This run uses the IHP SG13G2 PDK with a modified .lib file. The gates' delay, capacitance and power values were changed, so the results differ from those of the original IHP SG13G2. The other PDK files (.lef, .gds, wire RC) are unchanged.

<file path="src/rtl/stv_aes_pkg.sv">
// Shared AES types and GF(2^8) helpers for the round datapath.
// State layout is column-major: byte index 4*c + r holds row r of column c.
package stv_aes_pkg;

  localparam logic [7:0] AES_POLY = 8'h1B;

  typedef logic [15:0][7:0] aes_state_t;
  typedef logic [3:0][7:0]  aes_col_t;

  function automatic logic [7:0] gf_xtime(input logic [7:0] b);
    return {b[6:0], 1'b0} ^ (b[7] ? AES_POLY : 8'h00);
  endfunction

  // Multiply by a small constant (only the low nibble matters for the MixColumns coefficients)
  function automatic logic [7:0] gf_mul(input logic [7:0] b, input logic [3:0] m);
    logic [7:0] acc;
    logic [7:0] p;
    acc = 8'h00;
    p   = b;
    for (int i = 0; i < 4; i++) begin
      if (m[i]) acc = acc ^ p;
      p = gf_xtime(p);
    end
    return acc;
  endfunction

endpackage

</file>
<file path="src/rtl/stv_aes_mixcolumn.sv">
// Combinational single-column MixColumns / InvMixColumns.
module stv_aes_mixcolumn
  import stv_aes_pkg::*;
(
  input  logic [3:0][7:0] col_in,
  input  logic            inverse,
  output logic [3:0][7:0] col_out
);

  aes_col_t w_fwd;
  aes_col_t w_inv;

  // Row r uses the base coefficient row rotated right by r
  for (genvar gi = 0; gi < 4; gi++) begin : g_row
    assign w_fwd[gi] = gf_mul(col_in[gi], 4'h2)
                     ^ gf_mul(col_in[(gi + 1) % 4], 4'h3)
                     ^ col_in[(gi + 2) % 4]
                     ^ col_in[(gi + 3) % 4];
    assign w_inv[gi] = gf_mul(col_in[gi], 4'he)
                     ^ gf_mul(col_in[(gi + 1) % 4], 4'hb)
                     ^ gf_mul(col_in[(gi + 2) % 4], 4'hd)
                     ^ gf_mul(col_in[(gi + 3) % 4], 4'h9);
    assign col_out[gi] = inverse ? w_inv[gi] : w_fwd[gi];
  end

endmodule

</file>
<file path="src/rtl/stv_aes_mixcolumns_iter.sv">
// Iterative MixColumns stage: COLS_PER_CYCLE columns per clock, valid/ready on both sides.
module stv_aes_mixcolumns_iter
  import stv_aes_pkg::*;
#(
  parameter int COLS_PER_CYCLE = 1
)
(
  input  logic            clk,
  input  logic            rst_n,
  input  logic            in_valid,
  output logic            in_ready,
  input  logic [15:0][7:0] data_in,
  input  logic            inverse,
  output logic            out_valid,
  input  logic            out_ready,
  output logic [15:0][7:0] data_out
);

  if (!(COLS_PER_CYCLE == 1 || COLS_PER_CYCLE == 2 || COLS_PER_CYCLE == 4)) begin : g_bad_cols
    $error("stv_aes_mixcolumns_iter: COLS_PER_CYCLE must be 1, 2 or 4");
  end

  localparam int         NUM_STEPS = 4 / COLS_PER_CYCLE;
  localparam logic [1:0] LAST_STEP = 2'(NUM_STEPS - 1);

  typedef enum logic [1:0] {IDLE, BUSY, DONE} fsm_t;

  fsm_t       r_fsm;
  logic [1:0] r_step;
  aes_state_t r_work;
  logic       r_inverse;

  logic [1:0]      w_base;
  logic [1:0]      w_col_idx [COLS_PER_CYCLE];
  logic [3:0][7:0] w_col_in  [COLS_PER_CYCLE];
  logic [3:0][7:0] w_col_out [COLS_PER_CYCLE];

  assign w_base = 2'(32'(r_step) * COLS_PER_CYCLE);

  for (genvar gi = 0; gi < COLS_PER_CYCLE; gi++) begin : g_col
    assign w_col_idx[gi] = w_base + 2'(gi);
    assign w_col_in[gi]  = {r_work[{w_col_idx[gi], 2'd3}], r_work[{w_col_idx[gi], 2'd2}],
                            r_work[{w_col_idx[gi], 2'd1}], r_work[{w_col_idx[gi], 2'd0}]};

    stv_aes_mixcolumn u_mixcolumn (
      .col_in  (w_col_in[gi]),
      .inverse (r_inverse),
      .col_out (w_col_out[gi])
    );
  end

  // A finished result can be retired and a new state taken on the same edge
  assign in_ready  = (r_fsm == IDLE) || ((r_fsm == DONE) && out_ready);
  assign out_valid = (r_fsm == DONE);
  assign data_out  = r_work;

  always_ff @(posedge clk) begin
    if (!rst_n) begin
      r_fsm     <= IDLE;
      r_step    <= 2'd0;
      r_work    <= '0;
      r_inverse <= 1'b0;
    end else begin
      case (r_fsm)
        IDLE: begin
          if (in_valid) begin
            r_work    <= data_in;
            r_inverse <= inverse;
            r_step    <= 2'd0;
            r_fsm     <= BUSY;
          end
        end
        BUSY: begin
          for (int j = 0; j < COLS_PER_CYCLE; j++) begin
            for (int r = 0; r < 4; r++) begin
              r_work[{w_col_idx[j], 2'(r)}] <= w_col_out[j][r];
            end
          end
          if (r_step == LAST_STEP) begin
            r_step <= 2'd0;
            r_fsm  <= DONE;
          end else begin
            r_step <= r_step + 2'd1;
          end
        end
        DONE: begin
          if (out_ready) begin
            if (in_valid) begin
              r_work    <= data_in;
              r_inverse <= inverse;
              r_step    <= 2'd0;
              r_fsm     <= BUSY;
            end else begin
              r_fsm <= IDLE;
            end
          end
        end
        default: r_fsm <= IDLE;
      endcase
    end
  end

endmodule

</file>
<file path="config.mk">
export PLATFORM = ihp-sg13g2
export DESIGN_NAME = stv_aes_mixcolumns_iter
export DESIGN_NICKNAME = d
export VERILOG_FILES = /design/src/rtl/stv_aes_pkg.sv /design/src/rtl/stv_aes_mixcolumn.sv /design/src/rtl/stv_aes_mixcolumns_iter.sv
export SDC_FILE = /design/constraint.sdc
export NUM_CORES = 1
export LEC_CHECK = 0
export BUFFER_PORTS_ARGS = -buffer_cell sg13g2_buf_2
export CAP_MARGIN = 20
export CORE_MARGIN = 24
export CORE_UTILIZATION = 60
export DETAILED_ROUTE_END_ITERATION = 7
export LIB_FILES = /design/modified/sg13g2_stdcell_typ_1p20V_25C.lib
export PLACE_DENSITY = 0.88
export SYNTH_ARGS = -nofsm -noshare
export SYNTH_HDL_FRONTEND = slang
export SYNTH_SLANG_ARGS = --single-unit
</file>
<file path="constraint.sdc">
create_clock -name clk -period 4.4 [get_ports clk]
set_input_delay 0.22 -clock clk [delete_from_list [all_inputs] [get_ports clk]]
set_output_delay 0.22 -clock clk [all_outputs]
set_load 0.02 [all_outputs]
</file>
<file path="ihp-sg13g2_excerpts/config.mk">
# From ihp-sg13g2/config.mk (excerpt)
# The design's config.mk overrides what is set with ?=.
export DONT_USE_CELLS += \
sg13g2_lgcp_1 \
sg13g2_sighold \
sg13g2_slgcp_1 \
sg13g2_dfrbp_2
export IO_PLACER_V ?= Metal2
export IO_PLACER_H ?= Metal3
export CORE_MARGIN ?= 17.5
export PLACE_DENSITY ?= 0.65
export MIN_ROUTING_LAYER    ?= Metal2
export MAX_ROUTING_LAYER    ?= Metal5
</file>
<file path="ihp-sg13g2_excerpts/tech.lef">
# From ihp-sg13g2/lef/sg13g2_tech.lef (excerpt)
LAYER Metal1
  TYPE ROUTING ;
  DIRECTION HORIZONTAL ;
  PITCH 0.42 ;
  WIDTH 0.16 ;
END Metal1
LAYER Metal2
  TYPE ROUTING ;
  DIRECTION VERTICAL ;
  PITCH 0.48 ;
  WIDTH 0.20 ;
END Metal2
LAYER Metal3
  TYPE ROUTING ;
  DIRECTION HORIZONTAL ;
  PITCH 0.42 ;
  WIDTH 0.20 ;
END Metal3
LAYER Metal4
  TYPE ROUTING ;
  DIRECTION VERTICAL ;
  PITCH 0.48 ;
  WIDTH 0.20 ;
END Metal4
LAYER Metal5
  TYPE ROUTING ;
  DIRECTION HORIZONTAL ;
  PITCH 0.42 ;
  WIDTH 0.20 ;
END Metal5
# From ihp-sg13g2/lef/sg13g2_stdcell.lef (excerpt)
SITE CoreSite
  CLASS CORE ;
  SIZE 0.48 BY 3.78 ;
END CoreSite
</file>
<file path="ihp-sg13g2_excerpts/setRC.tcl">
# From ihp-sg13g2/setRC.tcl (excerpt)
# Resistance in kohm and capacitance in pF, per um of wire. Final timing uses extracted values instead.
set_layer_rc -layer Metal2 -resistance 2.53519E-03 -capacitance 1.69121E-04
set_layer_rc -layer Metal3 -resistance 1.54329E-03 -capacitance 1.82832E-04
set_layer_rc -layer Metal4 -resistance 6.31424E-04 -capacitance 1.66454E-04
set_layer_rc -layer Metal5 -resistance 6.84051E-04 -capacitance 8.57431E-05
set_wire_rc -signal -resistance 2.07259E-03 -capacitance 1.73072E-04
set_wire_rc -clock -resistance 2.48603E-03 -capacitance 1.44812E-04
</file>
<file path="ihp-sg13g2_excerpts/modified/cells.lib">
/* modified .lib (not the original values) */
/* An excerpt, not the whole library; the values are the modified ones that the flow read. It holds,
   for a selection of cell families, the type with the most instances after synthesis of the first
   run. It also covers part of the worst setup path after layout of the first run. Delay tables are
   given for some arcs of that path, cut to the rows and columns near its slews and loads. Of an
   arc's conditions, only those that set its delay on the path are kept. The other tables are
   samples, cut to their first index points. Everything else is left out. */
/* /design/modified/sg13g2_stdcell_typ_1p20V_25C.lib (modified) */
library (sg13g2_stdcell_typ_1p20V_25C) {
  delay_model : table_lookup;
  capacitive_load_unit (1,pf);
  leakage_power_unit : "1pW";
  time_unit : "1ns";
  voltage_unit : "1V";
  nom_voltage : 1.2;
  power_lut_template (POWER_7x7ds1) {
    variable_1 : input_transition_time;
    variable_2 : total_output_net_capacitance;
  }
  lu_table_template (TIMING_DELAY_7x7ds1) {
    variable_1 : input_net_transition;
    variable_2 : total_output_net_capacitance;
  }
  power_lut_template (passive_POWER_7x1ds1) {
    variable_1 : input_transition_time;
  }
  cell (sg13g2_a21o_1) {
    area : 12.7008;
    pin (X) {
      direction : "output";
      function : "((A1*A2)+B1)";
      timing () {
        related_pin : "A1";
        timing_sense : positive_unate;
        timing_type : combinational;
        when : "!B1";
        cell_rise (TIMING_DELAY_7x7ds1) {
          index_1 ("0.0966, 0.174, 0.3294, 0.6408");
          index_2 ("0.001, 0.0234");
          values ( \
            "0.0886487, 0.142469", \
            "0.107971, 0.162645", \
            "0.136431, 0.192145", \
            "0.176601, 0.236229" \
          );
        }
      }
    }
    pin (A1) {
      direction : "input";
      capacitance : 0.00263605;
    }
    pin (A2) {
      direction : "input";
      capacitance : 0.00272312;
    }
    pin (B1) {
      direction : "input";
      capacitance : 0.00255268;
    }
  }
  cell (sg13g2_a22oi_1) {
    area : 10.8486;
    cell_leakage_power : 120.813;
    pin (Y) {
      direction : "output";
      function : "!((A1*A2)+(B1*B2))";
    }
    pin (A1) {
      direction : "input";
      capacitance : 0.0030105;
    }
    pin (A2) {
      direction : "input";
      capacitance : 0.00300282;
    }
    pin (B1) {
      direction : "input";
      capacitance : 0.00294673;
    }
    pin (B2) {
      direction : "input";
      capacitance : 0.00292493;
    }
  }
  cell (sg13g2_and3_1) {
    area : 12.7008;
    cell_leakage_power : 79.1975;
    pin (X) {
      direction : "output";
      function : "(A*B*C)";
      timing () {
        related_pin : "A";
        timing_sense : positive_unate;
        timing_type : combinational;
        cell_rise (TIMING_DELAY_7x7ds1) {
          index_1 ("0.0186, 0.0966, 0.174");
          index_2 ("0.001, 0.0234");
          values ( \
            "0.0818094, 0.150612", \
            "0.110747, 0.180014", \
            "0.131813, 0.202477" \
          );
        }
      }
    }
    pin (A) {
      direction : "input";
      capacitance : 0.00230751;
    }
    pin (B) {
      direction : "input";
      capacitance : 0.00228811;
    }
    pin (C) {
      direction : "input";
      capacitance : 0.00229546;
    }
  }
  cell (sg13g2_buf_1) {
    area : 7.2576;
    cell_leakage_power : 90.4599;
    pin (X) {
      direction : "output";
      function : "A";
      timing () {
        related_pin : "A";
        timing_sense : positive_unate;
        timing_type : combinational;
        cell_rise (TIMING_DELAY_7x7ds1) {
          index_1 ("0.174, 0.3294, 0.6408");
          index_2 ("0.039, 0.0648, 0.108, 0.18");
          values ( \
            "0.171474, 0.229023, 0.325162, 0.485526", \
            "0.196949, 0.254238, 0.350263, 0.510472", \
            "0.233694, 0.29091, 0.386578, 0.546685" \
          );
        }
      }
    }
    pin (A) {
      direction : "input";
      capacitance : 0.00224076;
    }
  }
  cell (sg13g2_dfrbpq_1) {
    area : 48.9888;
    cell_leakage_power : 234.837;
    pin (Q) {
      direction : "output";
      function : "IQ";
      timing () {
        related_pin : "CLK";
        timing_sense : non_unate;
        timing_type : rising_edge;
        cell_rise (TIMING_DELAY_7x7ds1) {
          index_1 ("0.0186, 0.0966");
          index_2 ("0.039, 0.0648");
          values ( \
            "0.201303, 0.255924", \
            "0.230382, 0.284731" \
          );
        }
      }
    }
    pin (CLK) {
      direction : "input";
      capacitance : 0.00249271;
      internal_power () {
        rise_power (passive_POWER_7x1ds1) {
          index_1 ("0.0186, 0.0966");
          values ( \
            "0.0102735, 0.00991427" \
          );
        }
      }
    }
    pin (D) {
      direction : "input";
      capacitance : 0.00127766;
    }
    pin (RESET_B) {
      direction : "input";
      capacitance : 0.00457799;
    }
    ff (IQ,IQN) {
      clear : "RESET_B'";
      clocked_on : "CLK";
      next_state : "D";
    }
  }
  cell (sg13g2_inv_1) {
    area : 5.4432;
    cell_leakage_power : 29.6115;
    pin (Y) {
      direction : "output";
      function : "!(A)";
      timing () {
        related_pin : "A";
        timing_sense : negative_unate;
        timing_type : combinational;
        cell_rise (TIMING_DELAY_7x7ds1) {
          index_1 ("0.0186, 0.0966");
          index_2 ("0.001, 0.0234");
          values ( \
            "0.0133671, 0.055183", \
            "0.0258917, 0.0827964" \
          );
        }
      }
    }
    pin (A) {
      direction : "input";
      capacitance : 0.00212191;
    }
  }
  cell (sg13g2_mux4_1) {
    area : 38.1024;
    cell_leakage_power : 274.335;
    pin (X) {
      direction : "output";
      function : "(A0*(!S0*!S1))+(A1*(S0*!S1))+(A2*(!S0*S1))+(A3*(S0*S1))";
      timing () {
        related_pin : "S0";
        timing_sense : negative_unate;
        timing_type : combinational;
        when : "(A2 * !A3 * S1)";
        cell_fall (TIMING_DELAY_7x7ds1) {
          index_1 ("0.0966, 0.174, 0.3294, 0.6408");
          index_2 ("0.039, 0.0648");
          values ( \
            "0.320009, 0.374437", \
            "0.342266, 0.396857", \
            "0.375395, 0.42997", \
            "0.425487, 0.479912" \
          );
        }
      }
      internal_power () {
        related_pin : "S1";
        rise_power (POWER_7x7ds1) {
          index_1 ("0.0186, 0.0966");
          index_2 ("0.001, 0.0234");
          values ( \
            "0.00609791, 0.00634325", \
            "0.00633849, 0.00663566" \
          );
        }
      }
    }
    pin (A0) {
      direction : "input";
      capacitance : 0.00297717;
    }
    pin (A1) {
      direction : "input";
      capacitance : 0.00295292;
    }
    pin (A2) {
      direction : "input";
      capacitance : 0.00297572;
    }
    pin (A3) {
      direction : "input";
      capacitance : 0.00304181;
    }
    pin (S0) {
      direction : "input";
      capacitance : 0.00882619;
    }
    pin (S1) {
      direction : "input";
      capacitance : 0.00536931;
    }
  }
  cell (sg13g2_nand3_1) {
    area : 9.072;
    cell_leakage_power : 60.1575;
    pin (Y) {
      direction : "output";
      function : "!(A*B*C)";
      timing () {
        related_pin : "A";
        timing_sense : negative_unate;
        timing_type : combinational;
        cell_rise (TIMING_DELAY_7x7ds1) {
          index_1 ("0.0186, 0.0966");
          index_2 ("0.001, 0.0234");
          values ( \
            "0.0233129, 0.0813424", \
            "0.0448577, 0.120455" \
          );
        }
      }
    }
    pin (A) {
      direction : "input";
      capacitance : 0.00311015;
    }
    pin (B) {
      direction : "input";
      capacitance : 0.00325025;
    }
    pin (C) {
      direction : "input";
      capacitance : 0.0032175;
    }
  }
  cell (sg13g2_nor2_1) {
    area : 7.2576;
    cell_leakage_power : 59.7049;
    pin (Y) {
      direction : "output";
      function : "!(A+B)";
    }
    pin (A) {
      direction : "input";
      capacitance : 0.00215888;
    }
    pin (B) {
      direction : "input";
      capacitance : 0.00207253;
    }
  }
  cell (sg13g2_nor4_1) {
    area : 10.8864;
    pin (Y) {
      direction : "output";
      function : "!(A+B+C+D)";
      timing () {
        related_pin : "A";
        timing_sense : negative_unate;
        timing_type : combinational;
        cell_rise (TIMING_DELAY_7x7ds1) {
          index_1 ("0.0186, 0.0966");
          index_2 ("0.0234, 0.039, 0.0648");
          values ( \
            "0.263995, 0.390519, 0.599441", \
            "0.281984, 0.408828, 0.618208" \
          );
        }
      }
    }
    pin (A) {
      direction : "input";
      capacitance : 0.00212059;
    }
    pin (B) {
      direction : "input";
      capacitance : 0.00213213;
    }
    pin (C) {
      direction : "input";
      capacitance : 0.00211035;
    }
    pin (D) {
      direction : "input";
      capacitance : 0.00201114;
    }
  }
  cell (sg13g2_o21ai_1) {
    area : 9.072;
    cell_leakage_power : 111.443;
    pin (Y) {
      direction : "output";
      function : "!((A1+A2)*B1)";
      timing () {
        related_pin : "A1";
        timing_sense : negative_unate;
        timing_type : combinational;
        cell_rise (TIMING_DELAY_7x7ds1) {
          index_1 ("0.0186, 0.0966");
          index_2 ("0.001, 0.0234");
          values ( \
            "0.0461206, 0.154303", \
            "0.0657903, 0.176662" \
          );
        }
      }
    }
    pin (A1) {
      direction : "input";
      capacitance : 0.00357384;
    }
    pin (A2) {
      direction : "input";
      capacitance : 0.00354104;
    }
    pin (B1) {
      direction : "input";
      capacitance : 0.00340221;
    }
  }
  cell (sg13g2_or2_1) {
    area : 9.072;
    cell_leakage_power : 79.2775;
    pin (X) {
      direction : "output";
      function : "(A+B)";
      timing () {
        related_pin : "A";
        timing_sense : positive_unate;
        timing_type : combinational;
        cell_rise (TIMING_DELAY_7x7ds1) {
          index_1 ("0.0186, 0.0966, 0.174");
          index_2 ("0.001, 0.0234, 0.039");
          values ( \
            "0.037202, 0.0807451, 0.109411", \
            "0.0617301, 0.105618, 0.134319", \
            "0.077548, 0.12201, 0.150684" \
          );
        }
      }
    }
    pin (A) {
      direction : "input";
      capacitance : 0.00209844;
    }
    pin (B) {
      direction : "input";
      capacitance : 0.00195255;
    }
  }
  cell (sg13g2_tiehi) {
    area : 7.2576;
    cell_leakage_power : 51.0982;
    pin (L_HI) {
      direction : "output";
      function : "1";
    }
  }
  cell (sg13g2_xnor2_1) {
    area : 14.5152;
    cell_leakage_power : 111.017;
    pin (Y) {
      direction : "output";
      function : "!(A^B)";
      internal_power () {
        related_pin : "B";
        rise_power (POWER_7x7ds1) {
          index_1 ("0.0186, 0.0966");
          index_2 ("0.001, 0.0234");
          values ( \
            "0.00668191, 0.00665414", \
            "0.00639867, 0.0065311" \
          );
        }
      }
    }
    pin (A) {
      direction : "input";
      capacitance : 0.00584666;
    }
    pin (B) {
      direction : "input";
      capacitance : 0.00529184;
    }
  }
  cell (sg13g2_xor2_1) {
    area : 14.5152;
    pin (X) {
      direction : "output";
      function : "(A^B)";
      timing () {
        related_pin : "A";
        timing_sense : positive_unate;
        timing_type : combinational;
        when : "!B";
        cell_rise (TIMING_DELAY_7x7ds1) {
          index_1 ("0.174, 0.3294, 0.6408");
          index_2 ("0.001, 0.0234");
          values ( \
            "0.124259, 0.24748", \
            "0.158411, 0.280954", \
            "0.20722, 0.331356" \
          );
        }
      }
    }
    pin (A) {
      direction : "input";
      capacitance : 0.00597508;
    }
    pin (B) {
      direction : "input";
      capacitance : 0.00534103;
    }
  }
}
</file>
(results with the modified .lib)
---- The excerpt's cells in the synthesized netlist of the first run ----
cells by type
  cell type                      number  area of all instances (um^2)
  xnor2_1                        170     2,467.6
  dfrbpq_1                       133     6,515.5
  a22oi_1                        105     1,139.1
  buf_1                          100     725.8
  nand3_1                        61      553.4
  nor2_1                         60      435.5
  o21ai_1                        55      499.0
  xor2_1                         49      711.2
  mux4_1                         32      1,219.3
  nor4_1                         10      108.9
  or2_1                          10      90.7
  inv_1                          9       49.0
  and3_1                         8       101.6
  a21o_1                         6       76.2
  tiehi                          1       7.3
  types not in the excerpt (18)  315     3,227.8
  all cells                      1,124   17,927.7

---- Slew, load and delay along the final worst setup path of the first run ----
Loads are pin plus wire capacitance. Wire resistance can move a delay away from a plain table lookup.
start of the path
  path kind ............................... register -> register
  launch clock arrival .................... 0.2895 ns
arc by arc
  cell type  pins    edges       wire delay to the input (ns)  input transition (ns)  load (pF)  arc delay (ns)  output arrival (ns)
  dfrbpq_1   CLK->Q  rise->rise  0.0000                        0.0180                 0.0637     0.2524          0.5420
  buf_1      A->X    rise->rise  0.0005                        0.1992                 0.0883     0.2824          0.8249
  mux4_1     S0->X   rise->fall  0.0022                        0.2889                 0.0486     0.3860          1.2130
  xnor2_1    B->Y    fall->rise  0.0020                        0.1549                 0.0322     0.2726          1.4877
  xnor2_1    B->Y    rise->rise  0.0006                        0.2747                 0.0221     0.2592          1.7474
  xnor2_1    A->Y    rise->rise  0.0003                        0.2422                 0.0406     0.3446          2.0924
  xor2_1     A->X    rise->rise  0.0005                        0.3437                 0.0187     0.2575          2.3504
  mux2_1     S->X    rise->fall  0.0002                        0.1946                 0.0026     0.1819          2.5325
  nor4_1     A->Y    fall->rise  0.0000                        0.0310                 0.0239     0.2706          2.8031
  a21o_1     A1->X   rise->rise  0.0004                        0.3034                 0.0060     0.1441          2.9477
at the end point
  arrival ................................. 2.9477 ns
  data required time ...................... 4.5944 ns
  path slack .............................. 1.6466 ns

(results with the modified .lib)
==> results.toml, run 1 <==
[timing]
finClkSkew_ns = 0.01622
tightest_slew_ns = 0.5341
finalSetupViolations = 0
drv_fanout = 1
period_needed_ns = 2.753
finalHoldViolCount = 0
drv_slew = 0
fin_crit_sh_pct = 62.58
rsz0062_at_grt = "no"
maxClockFrequency_mhz = 363.2
setup_tns_ns = 0
slew_headroom_pct = 78.70

[final_layout]
layout_common_cells = "267 x buf_2, 170 x xnor2_1, 133 x dfrbpq_1, 133 x tiehi, 120 x buf_1"
area_growth_pct = 26.57
nNetsFinal = 1706
mostFrequentLayoutCell = "buf_2"
num_antenna_cells = 0
fillers = 1171
final_area_um2 = 22700
layout-drive-gt1-share_pct = 20.11
post-route-util_pct = 77.22

[floorplanning]
die_w_um = 220.9
dieArea_um2 = 48790
chipHeight_um = 220.9
nWellTaps = 0
start_util_pct = 61.01
core-area_um2 = 29390
io_pins = 263
rows = 45

[job]
drv_cap = 0

[clocking]
worstSkewPairLatency_ns = 0.30
clkSinkCount = 133
cts_tree = "done"
cts_buffers = 49
post_cts_resize_count = 0
ctsHoldBuffers = 0
clkTransAtPathRegs_ns = 0.02
postCtsSetupBuffers = 0
ctsRootBufferMaster = "buf_8"
h-tree-depth = 5
cts_max_path_buffers = 3

[critical_path]
critPathLaunchType = "flip-flop"
cp_max_fo = 7
reg2reg_depth = 9
crit_type = "flip-flop to flip-flop"
r2r-end = "data_out[36]"
endpoint_kind = "flip-flop"
reg2reg_from = "r_step[0]"
arrival_ns = 2.95
r2r_slack_ns = 1.65
worstPathRequired_ns = 4.59

[hold_path]
holdPathStages = 3
min_to = "r_inverse"
hold_path_startpoint = "inverse"
hp-class = "input pin to flip-flop"

[route]
drcViolationCount = 0
viasPerCell = 6.864
wl_per_cell_um = 34.90
drt_wl_total_mm = 55.01
ant_nets = 0
drt_pre_antenna_iters = 5
num_vias = 10820
metal3_length_mm = 24.18
wl_metal2_mm = 25.27
wl_metal4_mm = 5.343
drtIter0Drc = 994

[place]
routabilityCongestion = 0.6037
portBuffers = 262
postPlaceCellArea_um2 = 21150
hpwlAfterDp_mm = 42.35

[pwr]
power_density_nw_per_um2 = 295.9
p_leak_uw = 0.4680
ir_drop_mv = 12.22

[global_route]
grt_pass1_wl_mm = 80.55
antenna_found_initial = 0
grt_use_total_pct = 14.71
grt_pass1_vias = 10520
globalRouteOverflowTotal = 0
grt_max_degree = 17

[logic_synthesis]
synthDistinctLibCells = 33
synth_cells = 1124
yosys_warnings = 1
netlist_area_um2 = 17930
ys_seq_area_share_pct = 36.34
synth_area_per_cell_um2 = 15.95
synth_ff_type = "dfrbpq_1"
synth_seq_cells = 133

[run_status]
status = "complete, but fails checks"
violations = "fanout limit"
[cells in the mapped netlist (all sizes together) (8+ instances only)]
cell type / instances / area share (%)
a221oi: 28 / 2.3
mux4: 32 / 6.8
or2: 10 / 0.51
nor3: 28 / 1.4
inv: 9 / 0.27
xor2: 49 / 4.0
nor2: 60 / 2.4
nand2: 57 / 2.3
o21ai: 55 / 2.8
nand3: 61 / 3.1
dfrbpq: 133 / 36
nand2b: 47 / 2.4
mux2: 11 / 1.1
nor4: 11 / 0.73
and3: 8 / 0.57
a21oi: 92 / 4.7
a22oi: 105 / 6.4
nand4: 18 / 1.1
buf: 116 / 5.5
xnor2: 170 / 14
[registers in the layout (all words and copies together), names as in the netlist]
register	flops
data_out	128
r_fsm	2
r_inverse	1
r_step	2
[critical path: stages (launching register included)]
cell	delay [ns]
dfrbpq_1	0.25
buf_1	0.28
mux4_1	0.39
xnor2_1	0.27
xnor2_1	0.26
xnor2_1	0.34
xor2_1	0.26
mux2_1	0.18
nor4_1	0.27
a21o_1	0.14
[stage by stage]
step | hold WS (ns) | total power [uW] | std cells | setup WS (ns)
after floorplan | 0.2478 | 4269 | 1256 | 2.573
after global placement | 0.2440 | 5046 | 1522 | 1.887
after detailed placement | 0.2458 | 5128 | 1522 | 1.779
after CTS | 0.05004 | 6596 | 1576 | 1.708
after global routing | 0.03319 | 6997 | 1576 | 1.534
final | 0.06320 | 6716 | 1576 | 1.647
[per-layer routing]
metal   up-vias  GRT usage, %  share of wire (%)
Metal5        -       0.04323               0.40
Metal4       34         1.493                9.7
Metal3      741         22.83                 44
Metal2     5097         36.01                 46
Metal1     4946             -                  -
[cell families (layout without fill, tap and decap cells)]
kind of cell / count (synthesis) / in the layout / synth area share (%)
compound gates: 286 / 286 / 16.48
xor+xnor: 219 / 219 / 17.73
mux: 43 / 43 / 7.914
simple gates: 317 / 317 / 15.69
flops: 133 / 133 / 36.34
other cells: 1 / 133 / 0.04048
buf+inv: 125 / 445 / 5.799
[how the worst max path moves through the flow]
| stage | start | to | slack (ns) | depth (start not counted) |
|---|---|---|---|---|
| after detailed placement | r_step[0] | data_out[101] | 1.78 | 10 |
| final | r_step[0] | data_out[36] | 1.65 | 9 |
| after global routing | r_step[0] | data_out[36] | 1.53 | 9 |
| after CTS | r_step[0] | data_out[36] | 1.71 | 9 |
| after floorplan | r_step[0] | data_out[36] | 2.57 | 10 |
| after global placement | r_step[0] | data_out[100] | 1.89 | 9 |
[power by group]
part           internal [uW]  switching, uW
registers               1710           96.1
logic                   1130           2390
clock network            942            453
[area by class of cell]
| type | count | area [um^2] | area share [%] |
|---|---|---|---|
| Timing Repair Buffer | 382 | 3248 | 14.31 |
| Multi-Input combinational cell | 865 | 10370 | 45.69 |
| Clock buffer | 54 | 1550 | 6.827 |
| Inverter | 9 | 48.99 | 0.2158 |
| Sequential cell | 133 | 6516 | 28.71 |
| Tie cell | 133 | 965.3 | 4.253 |
Power figures use the tool's default switching activity.
==> run 2: changes to the inputs <==
- CORE_UTILIZATION: 60 -> 51
- PLACE_DENSITY: 0.88 -> 0.79
- clock period: 4.4 -> 2.2 ns (I/O delays scaled with it)
(results with the modified .lib)
==> run 2 against run 1 <==
Against the previous run:
- power up 100%
- cell count rose by 6.0%
- non-clock buffer count rose by 95
- via count decreased by 1.2%
- sequential power is 99% higher
- register-to-register slack worse by 1.5 ns
- design area grew 5.8%
- largest cell class unchanged
- highest routed layer unchanged
- utilization shrank 6.5 points
- the run still ends with fanout limit unresolved
==> results.toml, run 2 (synthesis gave the netlist of run 1 again) <==
[floorplanning]
core-area_um2 = 33970
start_util_pct = 52.79
nWellTaps = 0
chipHeight_um = 235.5
rows = 48
io_pins = 263
dieArea_um2 = 55470
die_w_um = 235.5

[final_layout]
layout-drive-gt1-share_pct = 19.75
num_antenna_cells = 0
fillers = 1585
layout_common_cells = "275 x buf_2, 170 x xnor2_1, 142 x buf_1"
mostFrequentLayoutCell = "buf_2"
final_cells = 1671
multi_input_area_um2 = 10370
area_growth_pct = 33.94
regArea_um2 = 6516
nNetsFinal = 1801
final_area_um2 = 24020
largest_register_ffs = 128

[critical_path]
crit_path_frequent_cell = "xnor2_1"
endpoint_kind = "flip-flop"
reg2reg_from = "r_step[0]"
critPathLaunchType = "flip-flop"
arrival_ns = 2.29
crit_chain = "buf_2 > mux4_1 > xnor2_1 > buf_1 > xnor2_1 > xnor2_1 > xnor2_1 > xnor2_1 > nand3_1 > a21oi_1"
r2r_slack_ns = 0.10
reg2reg_depth = 10
r2r-end = "data_out[101]"
crit_type = "flip-flop to flip-flop"
critical-path-top-delay-family = "XOR/XNOR gates"
worstPathRequired_ns = 2.39
slowest_stage = "mux4_1"
cp_slowest_stage_delay_ns = 0.33
cp_max_fo = 8
critPathBufInv = 2

[global_route]
globalRouteOverflowTotal = 0
antenna_found_initial = 0
grt_pass1_vias = 10500
grt_use_total_pct = 13.07
grt_max_degree = 17
grt_pass1_wl_mm = 81.04

[run_status]
status = "complete, but fails checks"
violations = "fanout limit"

[timing]
finalSetupViolations = 0
tightest_slew_ns = 0.3746
drv_fanout = 1
rsz0062_at_grt = "yes"
fin_crit_sh_pct = 95.34
finClkSkew_ns = 0.03147
period_needed_ns = 2.097
maxClockFrequency_mhz = 476.8
finalHoldViolCount = 0
slew_headroom_pct = 85.06
drv_slew = 0

[route]
ant_nets = 0
wl_per_cell_um = 33.69
drcViolationCount = 0
drtIter0Drc = 812
drt_pre_antenna_iters = 5
num_vias = 10690
viasPerCell = 6.396
drt_wl_total_mm = 56.29

[place]
dp.cells = 1551
portBuffers = 262
routabilityCongestion = 0.6135
postPlaceCellArea_um2 = 21440
hpwlAfterDp_mm = 44.07

[clocking]
h-tree-depth = 5
cts_buffers = 49
ctsRootBufferMaster = "buf_8"
clkTransAtPathRegs_ns = 0.02
cts_max_path_buffers = 3
worstSkewPairLatency_ns = 0.30
cts_tree = "done"
clkSinkCount = 133
post_cts_resize_count = 0

[hold_path]
min_to = "data_out[66]"
holdPathStages = 3
hold_path_startpoint = "data_in[66]"
hp-class = "input pin to flip-flop"

[pwr]
p_total_uw = 13460
ir_drop_mv = 14.79
power_density_nw_per_um2 = 560.4
p_leak_uw = 0.6453

[job]
drv_cap = 0
==> run 2: cell types whose count changed in the layout (fill, tap and decap cells not counted), sizes merged <==
| cell | before | now |
|---|---|---|
| buf | 436 | 471 |
| dlygate4sd3 | 0 | 60 |
==> run 2: cell type report <==
type | count | share of cell area (%)
multi-input combinational | 865 | 43.17
sequential | 133 | 27.13
timing repair buffer | 477 | 19.02
clock buffer | 54 | 6.452
tie | 133 | 4.019
inverter | 9 | 0.2040
==> run 2: worst max-delay path by stage <==
stage | startpoint | end | cells after the start
finish | r_step[0] | data_out[101] | 10
floorplan | r_step[0] | data_out[36] | 10
detailed placement | r_step[0] | data_out[3] | 8
CTS | r_step[0] | data_out[38] | 11
global placement | r_step[0] | data_out[3] | 9
global route | r_step[0] | data_out[38] | 11
==> run 2: worst reg2reg max path, delay by kind of cell (launching register included) <==
family / cells / stage delay (ns)
AO/OA/AOI/OAI: 1 / 0.07
AND/OR/NAND/NOR: 1 / 0.15
buffers and inverters: 2 / 0.41
XOR/XNOR: 5 / 0.79
flip-flops: 1 / 0.26
multiplexers: 1 / 0.33
==> run 2: timing repair <==
| item | CTS | global route |
|---|---|---|
| hold buffers | 42 | 18 |
| endpoints found under the setup margin | 0 | 14 |
| hold endpoints to repair | 42 | 18 |
| setup buffers | 0 | 6 |
==> run 2: report_power, final <==
group / switching (uW) / internal (uW)
Sequential: 169 / 3420
Clock: 897 / 1880
Combinational: 4700 / 2390
Total: 5770 / 7690
==> run 2: metrics by stage <==
stage	hold slack, ns	TNS (ns)	utilization (%)	setup slack [ns]
after floorplan	0.1905	0	-	0.3730
after global placement	0.2390	0	63.13	0.1935
after detailed placement	0.2462	0	63.13	0.1593
after CTS	0.0003363	0	69.71	0.1324
after global routing	0.0001062	-0.008538	70.71	-0.008538
final	0.02030	0	70.71	0.1026
==> run 2: metal layers <==
metal | vias up | wire length [um] | GRT usage (%)
Metal5 | - | 101 | 0
Metal1 | 5138 | - | -
Metal3 | 562 | 26490 | 22.13
Metal2 | 4970 | 25720 | 30.40
Metal4 | 18 | 3985 | 0.5852
==> run 3: changes to the inputs <==
- CORE_MARGIN: 24 -> 20
- clock period: 2.2 -> 1.8 ns (I/O delays scaled with it)
(results with the modified .lib)
==> run 3 against run 2 <==
Against the previous run:
- the flow finishes with violations (fanout limit, setup timing)
- largest power group unchanged
- design area is 5.1% higher
- highest routed layer unchanged
- utilization is 3.6 points higher
- count of clock-buffer cells in the layout is the same
- largest cell class unchanged
- sequential cell count unchanged
- maximum frequency up 14%
==> results.toml, run 3 (synthesis gave the netlist of run 1 again) <==
[run_status]
status = "complete, but fails checks"
violations = "fanout limit, setup timing"

[timing]
finClkSkew_ns = 0.01508
slew_headroom_pct = 83.67
tightest_slew_ns = 0.4095
fin_crit_sh_pct = 102.2
period_needed_ns = 1.839
drv_fanout = 1
fin_ws_ns = -0.03902
rsz0062_at_grt = "yes"
drv_slew = 0
finalHoldViolCount = 0
finalSetupViolations = 3
maxClockFrequency_mhz = 543.8

[pwr]
p_total_uw = 18260
power_density_nw_per_um2 = 723.5
p_leak_uw = 0.6048
ir_drop_mv = 28.55

[critical_path]
critical-path-top-delay-family = "XOR/XNOR gates"
crit_chain = "buf_8 > buf_8 > mux4_1 > xnor2_1 > xor2_1 > xor2_1 > xnor2_1 > xnor2_1 > buf_2 > nand3_1 > a21oi_1"
cp_slowest_stage_delay_ns = 0.26
r2r-end = "data_out[61]"
crit_path_frequent_cell = "xnor2_1"
endpoint_kind = "flip-flop"
worstPathRequired_ns = 1.99
arrival_ns = 2.03
critPathLaunchType = "flip-flop"
cp_max_fo = 7
reg2reg_depth = 11
reg2reg_from = "r_step[0]"
crit_type = "flip-flop to flip-flop"
critPathBufInv = 3
r2r_slack_ns = -0.04
slowest_stage = "xor2_1"

[floorplanning]
chipHeight_um = 227.5
dieArea_um2 = 51760
rows = 48
start_util_pct = 52.79
io_pins = 263
die_w_um = 227.5
nWellTaps = 0
core-area_um2 = 33970

[final_layout]
layout-drive-gt1-share_pct = 21.52
largest_register_ffs = 128
num_antenna_cells = 0
area_growth_pct = 40.75
final_area_um2 = 25240
mostFrequentLayoutCell = "buf_2"
final_cells = 1780
layout_common_cells = "306 x buf_2, 191 x buf_1, 170 x xnor2_1"
post-route-util_pct = 74.31
nNetsFinal = 1910

[place]
dp_slack_ns = -0.06427
hpwlAfterDp_mm = 43.66
portBuffers = 262
postPlaceCellArea_um2 = 21830
dp.cells = 1595
routabilityCongestion = 0.5936

[hold_path]
hp-class = "input pin to flip-flop"
hold_path_startpoint = "data_in[68]"
holdPathStages = 4
min_to = "data_out[68]"

[clocking]
clkSinkCount = 133
clkTransAtPathRegs_ns = 0.02
ctsRootBufferMaster = "buf_8"
cts_buffers = 49
cts_max_path_buffers = 3
cts_tree = "done"
worstSkewPairLatency_ns = 0.30
h-tree-depth = 5

[global_route]
grt_pass1_vias = 10910
antenna_found_initial = 0
grt_max_degree = 17
grt_pass1_wl_mm = 83.58
grt_use_total_pct = 14.37
globalRouteOverflowTotal = 0

[route]
drt_pre_antenna_iters = 5
wl_metal2_mm = 28.90
drtIter0Drc = 1068
ant_nets = 0
wl_per_cell_um = 33.54
drcViolationCount = 0
metal3_length_mm = 25.46
viasPerCell = 6.529
drt_wl_total_mm = 59.70
num_vias = 11620
wl_metal4_mm = 5.026

[job]
drv_cap = 0
==> run 3: area by class of cell <==
type / instances / area [um^2]
multi-input combinational: 865 / 10450
tie: 133 / 965.3
clock buffer: 54 / 1550
timing repair buffer: 586 / 5712
fill: 1425 / 8727
inverter: 9 / 48.99
sequential: 133 / 6517
==> run 3: how the worst max path moves through the flow <==
stage	startpoint	endpoint	slack (ns)	cells past startpoint
final	r_step[0]	data_out[61]	-0.04	11
after global routing	r_step[1]	data_out[99]	-0.10	11
after global placement	r_step[0]	data_out[52]	0.005	10
after CTS	r_step[1]	data_out[78]	0.003	9
after floorplan	r_step[0]	data_out[100]	0.04	10
after detailed placement	r_step[0]	data_out[125]	-0.06	9
==> run 3: repair_timing <==
item | CTS | global route
pin swaps | 7 | 39
setup endpoints to repair | 84 | 124
endpoints found under the hold margin | 81 | 0
setup buffers | 9 | 42
hold buffers | 80 | 0
resized for setup | 4 | 22
==> run 3: per-layer routing <==
metal	vias up	part of all wire, %	global-route usage, %
Metal3	784	43	22.31
Metal5	-	0.53	0.1883
Metal4	23	8.4	0.6308
Metal2	5451	48	35.90
Metal1	5363	-	-
==> run 3: where the power goes <==
group / switching [uW] / internal (uW)
registers: 218 / 4180
logic: 6390 / 4020
clock network: 1150 / 2300
total: 7760 / 10500
==> run 3: through the flow <==
| stage | setup TNS, ns | hold WS [ns] |
|---|---|---|
| after global placement | 0 | 0.2459 |
| after CTS | 0 | 0.0002189 |
| after global routing | -2.836 | 0.004595 |
| final | -0.08679 | 0.01395 |
| after floorplan | 0 | 0.1705 |
| after detailed placement | -0.4829 | 0.2481 |
==> run 3: worst reg2reg max path, delay by kind of cell, from the launching register on <==
kind,cells,stage delay [ns]
AO/OA/AOI/OAI,1,0.07
XOR/XNOR,5,0.90
buffers and inverters,3,0.25
flip-flops,1,0.15
multiplexers,1,0.25
AND/OR/NAND/NOR,1,0.10
